This design was run with a modified .lib file in place of the original IHP SG13G2 PDK's. Gate delays, capacitances and power were changed (see the excerpt below), so these are not the results of the original IHP SG13G2. The PDK's .lef, .gds and wire RC files are unchanged.

## src/rtl/cpu_pkg.sv

```systemverilog
// Shared CPU definitions: opcodes, controller states, ALU selects, IR field slices.
package cpu_pkg;

  localparam int PC_W    = 7;
  localparam int INSTR_W = 16;

  typedef enum logic [3:0] {
    OP_NOOP  = 4'h0,
    OP_STORE = 4'h1,
    OP_LOAD  = 4'h2,
    OP_ADD   = 4'h3,
    OP_SUB   = 4'h4,
    OP_HALT  = 4'h5
  } opcode_t;

  typedef enum logic [3:0] {
    S_INIT   = 4'd0,
    S_FETCH  = 4'd1,
    S_DECODE = 4'd2,
    S_NOOP   = 4'd3,
    S_LOAD_A = 4'd4,
    S_LOAD_B = 4'd5,
    S_STORE  = 4'd6,
    S_ADD    = 4'd7,
    S_SUB    = 4'd8,
    S_HALT   = 4'd9
  } state_t;

  localparam logic [2:0] ALU_PASS = 3'b000;
  localparam logic [2:0] ALU_ADD  = 3'b001;
  localparam logic [2:0] ALU_SUB  = 3'b010;

  // IR field positions
  localparam int OPC_MSB  = 15;
  localparam int OPC_LSB  = 12;
  localparam int ADDR_MSB = 11;
  localparam int ADDR_LSB = 4;
  localparam int RA_MSB   = 11;
  localparam int RA_LSB   = 8;
  localparam int RB_MSB   = 7;
  localparam int RB_LSB   = 4;
  localparam int RD_MSB   = 3;
  localparam int RD_LSB   = 0;

  function automatic logic [3:0] ir_opcode(input logic [INSTR_W-1:0] ir);
    return ir[OPC_MSB:OPC_LSB];
  endfunction

  function automatic logic [7:0] ir_addr(input logic [INSTR_W-1:0] ir);
    return ir[ADDR_MSB:ADDR_LSB];
  endfunction

  function automatic logic [3:0] ir_ra(input logic [INSTR_W-1:0] ir);
    return ir[RA_MSB:RA_LSB];
  endfunction

  function automatic logic [3:0] ir_rb(input logic [INSTR_W-1:0] ir);
    return ir[RB_MSB:RB_LSB];
  endfunction

  function automatic logic [3:0] ir_rd(input logic [INSTR_W-1:0] ir);
    return ir[RD_MSB:RD_LSB];
  endfunction

endpackage

```

## src/rtl/program_counter.sv

```systemverilog
// Program counter: synchronous clear, increment enable, wraps at 2^PC_W.
module program_counter #(
  parameter int PC_W = 7
) (
  input  logic            clk,
  input  logic            clr_i,
  input  logic            up_i,
  output logic [PC_W-1:0] count_o
);

  logic [PC_W-1:0] count_q;
  logic [PC_W-1:0] count_d;

  // Next count: clear wins over increment; natural overflow gives the wrap.
  always_comb begin
    count_d = count_q;
    if (clr_i)     count_d = '0;
    else if (up_i) count_d = count_q + PC_W'(1);
  end

  // Count register.
  always_ff @(posedge clk) begin
    count_q <= count_d;
  end

  assign count_o = count_q;

endmodule

```

## src/rtl/control_unit.sv

```systemverilog
// Multi-cycle controller: owns PC and IR, sequences fetch/decode/execute and
// drives the Datapath control inputs as Moore outputs of state and IR.
module control_unit
  import cpu_pkg::*;
#(
  parameter int PC_W    = 7,
  parameter int INSTR_W = 16
) (
  input  logic               clk,
  input  logic               reset,
  input  logic [INSTR_W-1:0] IR_in,
  output logic [PC_W-1:0]    PC_out,
  output logic [INSTR_W-1:0] IR_out,
  output logic [3:0]         state_out,
  output logic [7:0]         D_Addr,
  output logic               D_wr,
  output logic               RF_s,
  output logic [3:0]         RF_W_addr,
  output logic               RF_W_en,
  output logic [3:0]         RF_Ra_addr,
  output logic [3:0]         RF_Rb_addr,
  output logic [2:0]         Alu_s0
);

  state_t             state_q, state_d;
  logic [INSTR_W-1:0] ir_q, ir_d;
  logic               pc_up;

  program_counter #(.PC_W(PC_W)) u_pc (
    .clk     (clk),
    .clr_i   (reset),
    .up_i    (pc_up),
    .count_o (PC_out)
  );

  // State and IR registers with synchronous reset.
  always_ff @(posedge clk) begin
    if (reset) begin
      state_q <= S_INIT;
      ir_q    <= '0;
    end else begin
      state_q <= state_d;
      ir_q    <= ir_d;
    end
  end

  // Next-state logic; IR loads and PC advances only in FETCH.
  always_comb begin
    state_d = state_q;
    ir_d    = ir_q;
    pc_up   = 1'b0;
    case (state_q)
      S_INIT:   state_d = S_FETCH;
      S_FETCH: begin
        ir_d    = IR_in;
        pc_up   = 1'b1;
        state_d = S_DECODE;
      end
      S_DECODE: begin
        case (ir_opcode(ir_q))
          OP_STORE: state_d = S_STORE;
          OP_LOAD:  state_d = S_LOAD_A;
          OP_ADD:   state_d = S_ADD;
          OP_SUB:   state_d = S_SUB;
          OP_HALT:  state_d = S_HALT;
          default:  state_d = S_NOOP;
        endcase
      end
      S_NOOP:   state_d = S_FETCH;
      S_LOAD_A: state_d = S_LOAD_B;
      S_LOAD_B: state_d = S_FETCH;
      S_STORE:  state_d = S_FETCH;
      S_ADD:    state_d = S_FETCH;
      S_SUB:    state_d = S_FETCH;
      S_HALT:   state_d = S_HALT;
      default:  state_d = S_INIT;
    endcase
  end

  // Moore datapath controls decoded from state and IR fields.
  always_comb begin
    D_Addr     = '0;
    D_wr       = 1'b0;
    RF_s       = 1'b0;
    RF_W_addr  = '0;
    RF_W_en    = 1'b0;
    RF_Ra_addr = '0;
    RF_Rb_addr = '0;
    Alu_s0     = ALU_PASS;
    case (state_q)
      S_LOAD_A, S_LOAD_B: begin
        D_Addr    = ir_addr(ir_q);
        RF_s      = 1'b1;
        RF_W_addr = ir_rd(ir_q);
        RF_W_en   = (state_q == S_LOAD_B);
      end
      S_STORE: begin
        D_Addr     = ir_addr(ir_q);
        RF_Ra_addr = ir_rd(ir_q);
        D_wr       = 1'b1;
      end
      S_ADD, S_SUB: begin
        RF_Ra_addr = ir_ra(ir_q);
        RF_Rb_addr = ir_rb(ir_q);
        RF_W_addr  = ir_rd(ir_q);
        RF_W_en    = 1'b1;
        Alu_s0     = (state_q == S_ADD) ? ALU_ADD : ALU_SUB;
      end
      default: ;
    endcase
  end

  assign IR_out    = ir_q;
  assign state_out = state_q;

endmodule

```

## config.mk

```make
export PLATFORM = ihp-sg13g2
export DESIGN_NAME = control_unit
export DESIGN_NICKNAME = d
export VERILOG_FILES = /design/src/rtl/cpu_pkg.sv /design/src/rtl/program_counter.sv /design/src/rtl/control_unit.sv
export SDC_FILE = /design/constraint.sdc
export NUM_CORES = 1
export LEC_CHECK = 0
export ABC_AREA = 0
export BUFFER_PORTS_ARGS = -buffer_cell sg13g2_buf_2
export CORE_ASPECT_RATIO = 1.2
export CORE_UTILIZATION = 45
export DETAILED_ROUTE_END_ITERATION = 10
export LIB_FILES = /design/modified/sg13g2_stdcell_typ_1p20V_25C.lib
export PLACE_DENSITY_LB_ADDON = 0.15
export SLEW_MARGIN = 20
export SYNTH_ARGS = -nofsm -noshare
export SYNTH_HDL_FRONTEND = slang
export SYNTH_SLANG_ARGS = --single-unit
```

## constraint.sdc

```tcl
create_clock -name clk -period 2.42 [get_ports clk]
set_clock_uncertainty 0.2 [all_clocks]
set_input_delay 0.121 -clock clk [delete_from_list [all_inputs] [get_ports clk]]
set_output_delay 0.121 -clock clk [all_outputs]
set_load 0.02 [all_outputs]
```

## ihp-sg13g2_excerpts/config.mk

```make
# Some lines of ihp-sg13g2/config.mk
# The design's config.mk overrides what is set with ?=.
export DONT_USE_CELLS += \
sg13g2_lgcp_1 \
sg13g2_sighold \
sg13g2_slgcp_1 \
sg13g2_dfrbp_2
export IO_PLACER_V ?= Metal2
export IO_PLACER_H ?= Metal3
export MIN_ROUTING_LAYER    ?= Metal2
export MAX_ROUTING_LAYER    ?= Metal5
```

## ihp-sg13g2_excerpts/tech.lef

```lef
# Some lines of ihp-sg13g2/lef/sg13g2_tech.lef
LAYER Metal1
  TYPE ROUTING ;
  DIRECTION HORIZONTAL ;
  PITCH 0.42 ;
  WIDTH 0.16 ;
END Metal1
LAYER Metal2
  TYPE ROUTING ;
  DIRECTION VERTICAL ;
  PITCH 0.48 ;
  WIDTH 0.20 ;
END Metal2
LAYER Metal3
  TYPE ROUTING ;
  DIRECTION HORIZONTAL ;
  PITCH 0.42 ;
  WIDTH 0.20 ;
END Metal3
LAYER Metal4
  TYPE ROUTING ;
  DIRECTION VERTICAL ;
  PITCH 0.48 ;
  WIDTH 0.20 ;
END Metal4
LAYER Metal5
  TYPE ROUTING ;
  DIRECTION HORIZONTAL ;
  PITCH 0.42 ;
  WIDTH 0.20 ;
END Metal5
# Some lines of ihp-sg13g2/lef/sg13g2_stdcell.lef
SITE CoreSite
  CLASS CORE ;
  SIZE 0.48 BY 3.78 ;
END CoreSite
```

## ihp-sg13g2_excerpts/setRC.tcl

```tcl
# Some lines of ihp-sg13g2/setRC.tcl
# Resistance in kohm and capacitance in pF, per um of wire. Final timing uses extracted values instead.
set_layer_rc -layer Metal2 -resistance 2.53519E-03 -capacitance 1.69121E-04
set_layer_rc -layer Metal3 -resistance 1.54329E-03 -capacitance 1.82832E-04
set_layer_rc -layer Metal4 -resistance 6.31424E-04 -capacitance 1.66454E-04
set_layer_rc -layer Metal5 -resistance 6.84051E-04 -capacitance 8.57431E-05
set_wire_rc -signal -resistance 2.07259E-03 -capacitance 1.73072E-04
set_wire_rc -clock -resistance 2.48603E-03 -capacitance 1.44812E-04
```

## ihp-sg13g2_excerpts/modified/cells.lib

```liberty
/* modified .lib: these are not the original PDK's values */
/* An excerpt, not the whole library; the values are the modified ones that the flow read. Cells:
   for some kinds of gate, the type with the most instances after synthesis (run 1). Some cells of
   the worst setup path after synthesis (run 1) are included. Delay tables are given for some arcs
   of that path, cut to the rows and columns near its slews and loads. Further tables are examples,
   with their first few index points only. Everything else is left out. */
/* /design/modified/sg13g2_stdcell_typ_1p20V_25C.lib (modified) */
library (sg13g2_stdcell_typ_1p20V_25C) {
  delay_model : table_lookup;
  capacitive_load_unit (1,pf);
  leakage_power_unit : "1pW";
  time_unit : "1ns";
  voltage_unit : "1V";
  nom_voltage : 1.2;
  power_lut_template (POWER_7x7ds1) {
    variable_1 : input_transition_time;
    variable_2 : total_output_net_capacitance;
  }
  lu_table_template (TIMING_DELAY_7x7ds1) {
    variable_1 : input_net_transition;
    variable_2 : total_output_net_capacitance;
  }
  power_lut_template (passive_POWER_7x1ds1) {
    variable_1 : input_transition_time;
  }
  cell (sg13g2_a21oi_1) {
    area : 9.072;
    cell_leakage_power : 90.4368;
    pin (Y) {
      direction : "output";
      function : "!((A1*A2)+B1)";
      timing () {
        related_pin : "A1";
        timing_sense : negative_unate;
        timing_type : combinational;
        cell_rise (TIMING_DELAY_7x7ds1) {
          index_1 ("0.0186, 0.0966");
          index_2 ("0.001, 0.0234, 0.039");
          values ( \
            "0.059576, 0.226953, 0.341295", \
            "0.0922627, 0.268176, 0.383056" \
          );
        }
      }
      internal_power () {
        related_pin : "B1";
        rise_power (POWER_7x7ds1) {
          index_1 ("0.0186, 0.0966, 0.174");
          index_2 ("0.001, 0.0234, 0.039");
          values ( \
            "0.00112444, 0.00134879, 0.00132809", \
            "0.00109463, 0.00122401, 0.00124809", \
            "0.00117185, 0.00118562, 0.00121546" \
          );
        }
      }
    }
    pin (A1) {
      direction : "input";
      capacitance : 0.00298378;
    }
    pin (A2) {
      direction : "input";
      capacitance : 0.003019;
    }
    pin (B1) {
      direction : "input";
      capacitance : 0.00284951;
    }
  }
  cell (sg13g2_and2_1) {
    area : 9.072;
    cell_leakage_power : 59.1723;
    pin (X) {
      direction : "output";
      function : "(A*B)";
      timing () {
        related_pin : "B";
        timing_sense : positive_unate;
        timing_type : combinational;
        cell_rise (TIMING_DELAY_7x7ds1) {
          index_1 ("0.0186, 0.0966");
          index_2 ("0.001, 0.0234");
          values ( \
            "0.110548, 0.217943", \
            "0.15878, 0.267406" \
          );
        }
      }
    }
    pin (A) {
      direction : "input";
      capacitance : 0.00193235;
    }
    pin (B) {
      direction : "input";
      capacitance : 0.00192745;
    }
  }
  cell (sg13g2_and3_1) {
    area : 12.7008;
    pin (X) {
      direction : "output";
      function : "(A*B*C)";
      timing () {
        related_pin : "C";
        timing_sense : positive_unate;
        timing_type : combinational;
        cell_rise (TIMING_DELAY_7x7ds1) {
          index_1 ("0.0966, 0.174, 0.3294");
          index_2 ("0.001, 0.0234");
          values ( \
            "0.20592, 0.324497", \
            "0.238335, 0.359187", \
            "0.287789, 0.413302" \
          );
        }
      }
    }
    pin (A) {
      direction : "input";
      capacitance : 0.00192715;
    }
    pin (B) {
      direction : "input";
      capacitance : 0.00191095;
    }
    pin (C) {
      direction : "input";
      capacitance : 0.00191708;
    }
  }
  cell (sg13g2_buf_1) {
    area : 7.2576;
    cell_leakage_power : 51.849;
    pin (X) {
      direction : "output";
      function : "A";
    }
    pin (A) {
      direction : "input";
      capacitance : 0.00144857;
    }
  }
  cell (sg13g2_buf_8) {
    area : 23.5872;
    pin (X) {
      direction : "output";
      function : "A";
      timing () {
        related_pin : "A";
        timing_sense : positive_unate;
        timing_type : combinational;
        cell_rise (TIMING_DELAY_7x7ds1) {
          index_1 ("0.0186, 0.0966, 0.174");
          index_2 ("0.001, 0.1872");
          values ( \
            "0.0821295, 0.189205", \
            "0.137707, 0.246512", \
            "0.173866, 0.285556" \
          );
        }
      }
    }
    pin (A) {
      direction : "input";
      capacitance : 0.0054821;
    }
  }
  cell (sg13g2_dfrbpq_1) {
    area : 48.9888;
    cell_leakage_power : 188.891;
    pin (Q) {
      direction : "output";
      function : "IQ";
      timing () {
        related_pin : "CLK";
        timing_sense : non_unate;
        timing_type : rising_edge;
        cell_rise (TIMING_DELAY_7x7ds1) {
          index_1 ("0.0186, 0.0966");
          index_2 ("0.0234, 0.039");
          values ( \
            "0.230418, 0.275467", \
            "0.27009, 0.315259" \
          );
        }
      }
    }
    pin (CLK) {
      direction : "input";
      capacitance : 0.00232653;
      internal_power () {
        rise_power (passive_POWER_7x1ds1) {
          index_1 ("0.0186, 0.0966");
          values ( \
            "0.0082851, 0.00799537" \
          );
        }
      }
    }
    pin (D) {
      direction : "input";
      capacitance : 0.00119248;
    }
    pin (RESET_B) {
      direction : "input";
      capacitance : 0.00427279;
    }
    ff (IQ,IQN) {
      clear : "RESET_B'";
      clocked_on : "CLK";
      next_state : "D";
    }
  }
  cell (sg13g2_inv_1) {
    area : 5.4432;
    cell_leakage_power : 34.0217;
    pin (Y) {
      direction : "output";
      function : "!(A)";
      timing () {
        related_pin : "A";
        timing_sense : negative_unate;
        timing_type : combinational;
        cell_rise (TIMING_DELAY_7x7ds1) {
          index_1 ("0.0186, 0.0966");
          index_2 ("0.001, 0.0234");
          values ( \
            "0.0331092, 0.136684", \
            "0.0641318, 0.20508" \
          );
        }
      }
    }
    pin (A) {
      direction : "input";
      capacitance : 0.00229396;
    }
  }
  cell (sg13g2_mux2_1) {
    area : 18.144;
    cell_leakage_power : 103.462;
    pin (X) {
      direction : "output";
      function : "(!S*A0)+(S*A1)";
      timing () {
        related_pin : "A0";
        timing_sense : positive_unate;
        timing_type : combinational;
        cell_rise (TIMING_DELAY_7x7ds1) {
          index_1 ("0.0186, 0.0966, 0.174");
          index_2 ("0.001, 0.0234");
          values ( \
            "0.0940926, 0.1782", \
            "0.136389, 0.220893", \
            "0.165171, 0.250739" \
          );
        }
      }
    }
    pin (A0) {
      direction : "input";
      capacitance : 0.0020298;
    }
    pin (A1) {
      direction : "input";
      capacitance : 0.00210577;
    }
    pin (S) {
      direction : "input";
      capacitance : 0.00368673;
    }
  }
  cell (sg13g2_nand2_1) {
    area : 7.2576;
    cell_leakage_power : 59.3093;
    pin (Y) {
      direction : "output";
      function : "!(A*B)";
      internal_power () {
        related_pin : "B";
        rise_power (POWER_7x7ds1) {
          index_1 ("0.0186, 0.0966");
          index_2 ("0.001, 0.0234");
          values ( \
            "0.00113171, 0.00121731", \
            "0.0010432, 0.00113833" \
          );
        }
      }
    }
    pin (A) {
      direction : "input";
      capacitance : 0.00242418;
    }
    pin (B) {
      direction : "input";
      capacitance : 0.00250162;
    }
  }
  cell (sg13g2_nand2b_2) {
    area : 14.5152;
    pin (Y) {
      direction : "output";
      function : "!(!A_N*B)";
      timing () {
        related_pin : "A_N";
        timing_sense : positive_unate;
        timing_type : combinational;
        cell_rise (TIMING_DELAY_7x7ds1) {
          index_1 ("0.0966, 0.174");
          index_2 ("0.001, 0.0468");
          values ( \
            "0.121265, 0.199187", \
            "0.151354, 0.230556" \
          );
        }
      }
    }
    pin (A_N) {
      direction : "input";
      capacitance : 0.00184773;
    }
    pin (B) {
      direction : "input";
      capacitance : 0.00471715;
    }
  }
  cell (sg13g2_nor2_1) {
    area : 7.2576;
    cell_leakage_power : 54.7295;
    pin (Y) {
      direction : "output";
      function : "!(A+B)";
    }
    pin (A) {
      direction : "input";
      capacitance : 0.00261498;
    }
    pin (B) {
      direction : "input";
      capacitance : 0.00251039;
    }
  }
  cell (sg13g2_nor2b_2) {
    area : 12.7008;
    pin (Y) {
      direction : "output";
      function : "!(A+!B_N)";
      timing () {
        related_pin : "B_N";
        timing_sense : positive_unate;
        timing_type : combinational;
        cell_rise (TIMING_DELAY_7x7ds1) {
          index_1 ("0.0186, 0.0966, 0.174");
          index_2 ("0.001, 0.0468");
          values ( \
            "0.114694, 0.312414", \
            "0.170213, 0.368105", \
            "0.207072, 0.406122" \
          );
        }
      }
    }
    pin (A) {
      direction : "input";
      capacitance : 0.00487762;
    }
    pin (B_N) {
      direction : "input";
      capacitance : 0.0023052;
    }
  }
  cell (sg13g2_o21ai_1) {
    area : 9.072;
    cell_leakage_power : 86.1152;
    pin (Y) {
      direction : "output";
      function : "!((A1+A2)*B1)";
      timing () {
        related_pin : "A1";
        timing_sense : negative_unate;
        timing_type : combinational;
        cell_rise (TIMING_DELAY_7x7ds1) {
          index_1 ("0.0186, 0.0966");
          index_2 ("0.001, 0.0234");
          values ( \
            "0.104941, 0.351094", \
            "0.149697, 0.40197" \
          );
        }
      }
    }
    pin (A1) {
      direction : "input";
      capacitance : 0.00276467;
    }
    pin (A2) {
      direction : "input";
      capacitance : 0.00273929;
    }
    pin (B1) {
      direction : "input";
      capacitance : 0.0026319;
    }
  }
  cell (sg13g2_or3_1) {
    area : 12.7008;
    cell_leakage_power : 91.4423;
    pin (X) {
      direction : "output";
      function : "(A+B+C)";
      timing () {
        related_pin : "A";
        timing_sense : positive_unate;
        timing_type : combinational;
        cell_rise (TIMING_DELAY_7x7ds1) {
          index_1 ("0.0186, 0.0966, 0.174");
          index_2 ("0.001, 0.0234, 0.039");
          values ( \
            "0.0581008, 0.118977, 0.158316", \
            "0.0948978, 0.156129, 0.195432", \
            "0.119915, 0.182129, 0.221398" \
          );
        }
      }
    }
    pin (A) {
      direction : "input";
      capacitance : 0.00259423;
    }
    pin (B) {
      direction : "input";
      capacitance : 0.00252763;
    }
    pin (C) {
      direction : "input";
      capacitance : 0.00240308;
    }
  }
  cell (sg13g2_tiehi) {
    area : 7.2576;
    cell_leakage_power : 27.8717;
    pin (L_HI) {
      direction : "output";
      function : "1";
    }
  }
  cell (sg13g2_xnor2_1) {
    area : 14.5152;
    cell_leakage_power : 138.285;
    pin (Y) {
      direction : "output";
      function : "!(A^B)";
      timing () {
        related_pin : "A";
        timing_sense : non_unate;
        timing_type : combinational;
        cell_rise (TIMING_DELAY_7x7ds1) {
          index_1 ("0.0186, 0.0966");
          index_2 ("0.001, 0.0234");
          values ( \
            "0.0669072, 0.22929", \
            "0.100783, 0.268857" \
          );
        }
      }
    }
    pin (A) {
      direction : "input";
      capacitance : 0.00432878;
    }
    pin (B) {
      direction : "input";
      capacitance : 0.003918;
    }
  }
}
```

The following results are with the modified .lib, not the original.
== Yosys cells after proc, flatten, opt, wreduce, memory -nomap -nowiden ==
Index checks and enable logic that the tools add are counted.

* Bits in registers: 27
* Output and inout port bits: 53

* Add/sub/neg operators: 1
* Eq/ne operators: 14
* Mux-type cells: 12
* Reduce and logical (&&, ||, !) cells: 6

{| class="wikitable"
|+ Operator list
! kind !! count
|-
| $pmux W4 S5 || 2
|-
| $eq A4 B3 Y1 const B || 6
|-
| $eq A4 B2 Y1 const B || 4
|-
| $eq A4 B1 Y1 const B || 2
|-
| $eq A4 B4 Y1 const B || 2
|-
| $mux W4 || 2
|-
| $mux W8 || 1
|-
| $pmux W4 S2 || 1
|-
| $add A7 B1 Y7 const B || 1
|-
| $reduce_or A6 Y1 || 1
|-
| $logic_not A4 Y1 || 1
|-
| $mux W2 || 2
|-
| $reduce_or A2 Y1 || 2
|-
| $reduce_or A4 Y1 || 1
|-
| $mux W1 || 3
|-
| $reduce_or A3 Y1 || 1
|-
| $pmux W1 S2 || 1
|}

== Depth between registers and ports, before layout ==
Gate-level depths: netlist (run 1).

* Depth after elaboration: 3
* Mapped depth: 7
* Mapped depth without buffers: 4

== By module ==
Synthesis (run 1) repeated with hierarchy kept, for this count alone.

* Cell total of the unflattened synthesis: 196
* Area total of the unflattened synthesis: 3006.4 sq um

{| class="wikitable"
|+ Modules (own cells, without submodules)
! module !! instances !! cells each !! area each (sq um) !! sequential area each (sq um)
|-
| control_unit || 1 || 163 || 2400.4 || 979.8
|-
| program_counter || 1 || 33 || 606.0 || 342.9
|}

== Worst setup path before layout (run 1) ==
No wires, ideal clock.

* Kind: register to output
* Start point: reg state_q[0] (netlist: state_out[0])
* End point: out RF_Rb_addr[0]
* Data arrival time: 1.341 ns
* Required time: 2.099 ns
* Path slack: 0.758 ns
* Stages on the path, launching flop included: 6
* Cell sequence: dfrbpq_1 -> buf_8 -> nor2b_2 -> and3_1 -> nand2b_2 -> and2_1

* Cells in the longest elaborated chain, start to end: 3
* Elaborated cells on any way between the ends: 4

{| class="wikitable"
|+ Ends and longest elaborated chain
! what !! RTL line !! source
|-
| start: declaration || control_unit.sv:25 || <nowiki>state_t state_q, state_d;</nowiki>
|-
| start signal: assignment || control_unit.sv:42 || <nowiki>state_q <= state_d;</nowiki>
|-
| $eq A4 B3 Y1 or $eq A4 B4 Y1 (tied branches) || control_unit.sv:90 || <nowiki>case (state_q)</nowiki>
|-
| $reduce_or A2 Y1 (*) || n/a ||
|-
| $mux W4 (*) || control_unit.sv:90 ||
|-
| end: declaration || control_unit.sv:21 || <nowiki>output logic [3:0] RF_Rb_addr,</nowiki>
|}

Every way passes the cells marked *; elsewhere a longest branch is shown, timed or not.

== Worst setup path after layout (run 1) ==
* Start point: reg state_q[2] (netlist: state_out[2])
* End point: reg ir_q[11] (netlist: IR_out[11])

* Cells in the longest elaborated chain, start to end: 1

{| class="wikitable"
|+ Ends and longest elaborated chain
! what !! RTL line !! source
|-
| $eq A4 B1 Y1 || control_unit.sv:52 || <nowiki>case (state_q)</nowiki>
|-
| end signal: assignment || control_unit.sv:43 || <nowiki>ir_q <= ir_d;</nowiki>
|-
| end: declaration || control_unit.sv:26 || <nowiki>logic [INSTR_W-1:0] ir_q, ir_d;</nowiki>
|}

No other way between the ends.
A chain may end at the register's enable or synchronous reset.

== The excerpt's cells in the synthesized netlist (run 1) ==
{| class="wikitable"
|+ Instances and area
! cell type !! count !! area (sq um)
|-
| nand2_1 || 36 || 261.3
|-
| dfrbpq_1 || 27 || 1322.7
|-
| a21oi_1 || 22 || 199.6
|-
| and2_1 || 22 || 199.6
|-
| nor2_1 || 11 || 79.8
|-
| o21ai_1 || 6 || 54.4
|-
| buf_1 || 5 || 36.3
|-
| xnor2_1 || 4 || 58.1
|-
| or3_1 || 4 || 50.8
|-
| inv_1 || 4 || 21.8
|-
| buf_8 || 3 || 70.8
|-
| and3_1 || 2 || 25.4
|-
| mux2_1 || 1 || 18.1
|-
| nand2b_2 || 1 || 14.5
|-
| nor2b_2 || 1 || 12.7
|-
| tiehi || 1 || 7.3
|-
| types not in the excerpt (15) || 30 || 350.1
|-
| all cells || 180 || 2783.2
|}

== Cell delays on the worst setup path before layout (run 1) ==
No wires, ideal clock.

* Kind: register to output
* Launch clock arrival: 0.0000 ns

{| class="wikitable"
|+ Arc by arc
! cell type !! arc !! transitions !! input slew (ns) !! load (pF) !! arc delay (ns) !! output arrival (ns)
|-
| dfrbpq_1 || CLK to Q || rise to rise || 0.0000 || 0.0256 || 0.2272 || 0.2272
|-
| buf_8 || A to X || rise to rise || 0.1163 || 0.0179 || 0.1569 || 0.3841
|-
| nor2b_2 || B_N to Y || rise to rise || 0.0399 || 0.0191 || 0.2081 || 0.5922
|-
| and3_1 || C to X || rise to rise || 0.1423 || 0.0219 || 0.3368 || 0.9290
|-
| nand2b_2 || A_N to Y || rise to rise || 0.1626 || 0.0192 || 0.1783 || 1.1073
|-
| and2_1 || B to X || rise to rise || 0.0691 || 0.0200 || 0.2335 || 1.3408
|}

* Data arrival time: 1.3408 ns
* Required time: 2.0990 ns
* Path slack: 0.7582 ns

The following results are with the modified .lib, not the original.
==> impl_metrics.tcl, run 1 <==
set metrics [dict create \
    slew_headroom 0.8322 \
    postCtsHoldBufs 17 \
    powerDensity_nw_per_um2 228.3 \
    regArea_sq_um 1323 \
    min_from "IR_out[9]" \
    ys_top_cells_by_area "dfrbpq_1 (48%), nand2_1 (9.4%), a21oi_1 (7.2%), and2_1 (7.2%), nor2_1 (2.9%)" \
    start_kind "register" \
    vias 1510 \
    final_cell_area_sq_um 3866 \
    wl_metal2_mm 3.645 \
    grt_usage 0.07196 \
    synth_area_per_cell_sq_um 15.46 \
    num-fill-cells 336 \
    leakage_uw 0.07238 \
    cts_tree "done" \
    dieArea_sq_um 12940 \
    firstDrtPassIters 4 \
    finalWeightedCongestion 0.5614 \
    diodes 0 \
    slew_violations 0 \
    end_kind "register" \
    setup_viol 0 \
    io_buffer_count 69 \
    cts_buffer_depth 2 \
    crit_buf_inv 3 \
    antenna_found_initial 0 \
    start_util 0.4680 \
    r2r_slack_ps 210 \
    final_cell_mix "buf_2 (69), nand2_1 (36), dfrbpq_1 (27), tiehi (27)" \
    synth_seq_cells 27 \
    cp.required_ps 2380 \
    finalHoldViolations 0 \
    wl_metal4_microns 60 \
    r2r_start "state_out[2]" \
    hold_path_class "reg -> reg" \
    drc 0 \
    crit_top_cell "buf_1" \
    hold_depth 2 \
    grt_pass1_vias 1494 \
    fin_crit_sh 0.9129 \
    max_stage_delay_ps 550 \
    grt_pass1_wl_mm 9.972 \
    cts_resized 0 \
    holdWs_ps 162.9 \
    max_freq_mhz 452.6 \
    netlist_area_sq_um 2783 \
    reg2reg_to "IR_out[11]" \
    synth_ff_type "dfrbpq_1" \
    grt_overflow 0 \
    wl_per_cell_microns 22.00 \
    dieHeight_microns 121.2 \
    syn_to_final_growth_pct 38.92 \
    crit_fanout 8 \
    via_per_inst 5.067 \
    drv_cap 0 \
    grt_max_degree 9 \
    hpwl_mm 5.165 \
    cts_buffers 5 \
    cp_data_arrival_time_ps 2170 \
    syn_inst 180 \
    path_clk_slew_ps 60 \
    drtIter0Drc 74 \
    ios 71 \
    clock-root-buffer "buf_4" \
    die_x_microns 106.8 \
    worstSetupPathType "reg -> reg" \
    rows 22 \
    cpMaxStageDelayCell "dlygate4sd3_1" \
    min_to "IR_out[9]" \
    place_area_sq_um 3502 \
    yosysTopAreaCellShare 0.4752 \
    postLayoutCoreUtil 0.6501 \
    final_nets 317 \
    period_needed_ps 2209 \
    routed.top_layer "Metal4" \
    rsz0062_at_grt "false" \
    ys_seq_area_frac 0.4752 \
    drtAntennaViolNets 0 \
    insertion_delay_ps 280 \
    setup_tns_ps 0 \
    ys_warn_count 1 \
    path_delay_family "buffers and inverters" \
    yosys.area.top_type "dfrbpq_1" \
    drt_wl_total_mm 6.555 \
    ir_worst_vdd_mv 2.388 \
    metal3WireLength_mm 2.849 \
    coreArea_sq_um 5948 \
    nWellTaps 0 \
    htreeDepth 2 \
    r2r_cells 7 \
    cts_setup_buffers 0 \
    worst_pin_slew_ps 420.8 \
    layout-drive-gt1-share 0.2651 \
    cts.sinks 27 \
    layout_commonest_cell "buf_2" \
    synth_cell_types 31 \
    multi_input_area_sq_um 1248 \
    cp_cell_sequence "buf_1, nor2_2, and2_1, buf_1, nand2_1, a21oi_1, dlygate4sd3_1" \
    drv_fanout 0 \
    status "complete, no violations" \
]
kinds of logic after synthesis:
kind of cell | after synthesis | share of synthesized area
DFF | 27 | 0.4752
and+or+nand+nor | 95 | 0.2934
buffers and inverters | 15 | 0.07106
other | 2 | 0.005215
xor gates and xnor gates | 6 | 0.03129
muxes | 1 | 0.006519
AOI/OAI and AO/OA | 34 | 0.1173
layer usage:
metal   global-route usage  vias to the layer above
Metal1                   -                      812
Metal2              0.1899                      680
Metal3              0.1076                       18
Metal4                   0                        0
Metal5                   0                        -
worst register-to-register path, delay by kind of cell (launching register included):
kind            cells  stage delay, ps
buf+inv             3            1000
simple gates        3             580
compound gates      1              90
flops               1             220
through the flow:
stage | worst slack, ps | std cells | total power [uW]
after floorplan | 758.2 | 206 | 673.0
after global placement | 681.1 | 275 | 730.1
after detailed placement | 663.5 | 275 | 733.0
after CTS | 209.4 | 298 | 889.1
after global routing | 9.514 | 298 | 930.9
final | 210.8 | 298 | 882.5
registers in the layout, summed over array words and instances (netlist names):
signal / count
IR_out: 16
u_pc.count_o: 7
state_out: 4
cell usage after synthesis, drive strengths merged (2+ instances only):
| library cell | n |
|---|---|
| and2 | 22 |
| xnor2 | 4 |
| nand2b | 7 |
| o21ai | 6 |
| a21oi | 22 |
| nand3 | 3 |
| xor2 | 2 |
| nor3 | 2 |
| nor2 | 12 |
| dfrbpq | 27 |
| a22oi | 2 |
| and3 | 2 |
| inv | 4 |
| nor2b | 3 |
| nand4 | 2 |
| a21o | 4 |
| or3 | 4 |
| nand2 | 37 |
| buf | 11 |
report_power, final:
part / internal [uW] / total [uW] / switching (uW)
clock network: 66.1 / 145 / 78.8
registers: 502 / 537 / 35.6
logic: 70.6 / 200 / 130
final cells by class:
| class | count | area share |
|---|---|---|
| multi-input combinational | 136 | 0.3229 |
| clock buffer | 6 | 0.02252 |
| timing repair buffer | 97 | 0.2543 |
| inverter | 4 | 0.005631 |
| sequential | 27 | 0.3421 |
| tie | 28 | 0.05256 |
worst max path at each step:
stage	start	cells past startpoint	slack (ps)	endpoint
2_1_floorplan	state_out[0]	5	760	RF_Rb_addr[0]
3_3_place_gp	state_out[3]	6	680	RF_W_addr[0]
3_5_place_dp	state_out[3]	6	660	RF_W_addr[1]
4_1_cts	state_out[2]	7	210	IR_out[11]
5_1_grt	state_out[2]	7	10	IR_out[11]
6_report	state_out[2]	7	210	IR_out[11]
(Power assumes the default switching activity.)
==> inputs of run 2 (changes only) <==
--- a/config.mk
+++ b/config.mk
@@ -15,4 +15,5 @@
 export SLEW_MARGIN = 20
 export SYNTH_ARGS = -nofsm -noshare
 export SYNTH_HDL_FRONTEND = slang
+export SYNTH_HIERARCHICAL = 1
 export SYNTH_SLANG_ARGS = --single-unit
The following results are with the modified .lib, not the original.
==> impl_metrics.tcl, run 2 <==
set metrics [dict create \
    final_nets 337 \
    status "complete, no violations" \
    io_buffer_count 69 \
    reg2reg_to "IR_out[9]" \
    drv_fanout 0 \
    ys_warn_count 4 \
    diodes 0 \
    hold_path_class "reg -> reg" \
    start_kind "register" \
    cp.required_ps 2380 \
    nWellTaps 0 \
    max_freq_mhz 453.2 \
    startpoint "state_out[0]" \
    synth_ff_type "dfrbpq_1" \
    start_util 0.4678 \
    setup_tns_ps 0 \
    drc 0 \
    grt_pass1_vias 1685 \
    multi_input_area_sq_um 1303 \
    worstSetupPathType "reg -> reg" \
    ios 71 \
    min_from "u_pc/count_o[5]" \
    post-route-worst-setup-slack_ps 213.5 \
    via_per_inst 5.236 \
    syn_inst 196 \
    slew_violations 0 \
    drtIter0Drc 66 \
    cp_data_arrival_time_ps 2160 \
    synth_seq_cells 27 \
    r2r_cells 7 \
    yosysTopAreaCellShare 0.4400 \
    wl_per_cell_microns 22.38 \
    yosys.cell_count.top_type "dfrbpq_1" \
    rsz0062_at_grt "false" \
    hpwl_mm 5.350 \
    grt_overflow 0 \
    largest_reg_flops 16 \
    setup_viol 0 \
    pre_cts_ws_ps 507.5 \
    wl_metal2_mm 3.946 \
    dieHeight_microns 124.5 \
    grt_max_degree 9 \
    syn_to_final_growth_pct 35.00 \
    synth_common_cells "dfrbpq_1 (27), o21ai_1 (26), a21oi_1 (24), nand3_1 (22)" \
    netlist_area_sq_um 3006 \
    cts_buffer_depth 2 \
    firstDrtPassIters 4 \
    dp.cells 289 \
    grt_pass1_wl_mm 11.08 \
    path_clk_slew_ps 70 \
    wl_metal4_microns 31 \
    drt_wl_total_mm 7.116 \
    crit_fanout 7 \
    metal3WireLength_mm 3.138 \
    dieArea_sq_um 13650 \
    routed.top_layer "Metal4" \
    period_needed_ps 2206 \
    worst_pin_slew_ps 514.4 \
    yosys.area.top_type "dfrbpq_1" \
    final_cell_mix "buf_2 (73), dfrbpq_1 (27), tiehi (27)" \
    fin_crit_sh 0.9118 \
    final_cells 318 \
    layout_commonest_cell "buf_2" \
    insertion_delay_ps 280 \
    antenna_found_initial 0 \
    r2r_start "state_out[0]" \
    finalWeightedCongestion 0.5512 \
    end_kind "register" \
    r2r_slack_ps 210 \
    finalHoldViolations 0 \
    drtAntennaViolNets 0 \
    drv_cap 0 \
    min_to "u_pc/count_o[5]" \
    htreeDepth 2 \
    grt_usage 0.07250 \
    cts.sinks 27 \
    regArea_sq_um 1323 \
    leakage_uw 0.08290 \
    rows 23 \
    clock-root-buffer "buf_4" \
    postLayoutCoreUtil 0.6316 \
    layout-drive-gt1-share 0.2767 \
    synth_area_per_cell_sq_um 15.34 \
    num-fill-cells 356 \
    vias 1665 \
    powerDensity_nw_per_um2 203.1 \
    cts_tree "done" \
    coreArea_sq_um 6427 \
    ys_top_cells_by_area "dfrbpq_1 (44%), o21ai_1 (7.8%), a21oi_1 (7.2%), nand3_1 (6.6%), buf_8 (6.3%)" \
    slew_headroom 0.7949 \
    cts_buffers 5 \
    ys_seq_area_frac 0.4400 \
    die_x_microns 109.6 \
    totalPowerFinal_uw 824.4 \
    synth_cell_types 31 \
    hold_depth 2 \
    ir_worst_vdd_mv 1.542 \
]
## run 2: changes by cell type in the layout (fill, tap and decap cells not counted), sizes merged, moves of 8 or more
| cell | delta |
|---|---|
| nand2 | -34 |
| o21ai | +20 |
| nor2b | +8 |
| and2 | -10 |
| nand3 | +19 |
| inv | +8 |
| buf | +12 |
## run 2: final cells by class
| class | instances | area share |
|---|---|---|
| inverters | 12 | 0.01609 |
| flip-flops and latches | 27 | 0.3259 |
| tie cells | 28 | 0.05007 |
| multi-input cells | 136 | 0.3210 |
| repair buffers | 109 | 0.2655 |
| clock buffers | 6 | 0.02146 |
## run 2: critical path: stages, from the launching register on
cell	delay, ps
dfrbpq_1	240
buf_2	190
nor2b_2	210
buf_1	230
buf_2	220
nand3_1	110
a21oi_1	110
dlygate4sd3_1	580
## run 2: cell families after synthesis
group | Yosys count | synth area share
flip-flops | 27 | 0.4400
AO/OA/AOI/OAI | 55 | 0.1720
other | 3 | 0.007242
XOR/XNOR | 4 | 0.01931
AND/OR/NAND/NOR | 77 | 0.2420
buffers and inverters | 30 | 0.1195
## run 2: worst max-delay path by stage
stage / end
final: IR_out[9]
after global routing: RF_Rb_addr[3]
after CTS: IR_out[9]
after detailed placement: RF_Ra_addr[0]
after global placement: RF_Ra_addr[2]
after floorplan: u_pc/count_o[6]
## run 2: timing repair
action,CTS,global route
hold buffers,17,0
setup buffers,0,6
gates resized for setup,0,3
hold endpoints to repair,20,0
setup endpoints to repair,0,5
## run 2: layer usage
layer | global-route usage | vias to the layer above
Metal4 | 0 | 0
Metal2 | 0.1915 | 753
Metal5 | 0 | -
Metal1 | - | 902
Metal3 | 0.1096 | 10
## run 2: power by group
part	switching, uW	internal [uW]	total (uW)
clock	82.4	66.2	149
sequential	20.6	483	503
combinational	111	61.3	172
total	214	610	824
## run 2: per-stage QoR
step	hold WS [ps]	cell area [sq um]
detailed placement	135.9	3643
finish	192.7	4059
global placement	142.7	3643
floorplan	48.98	3188
CTS	193.3	4008
global route	226.0	4059
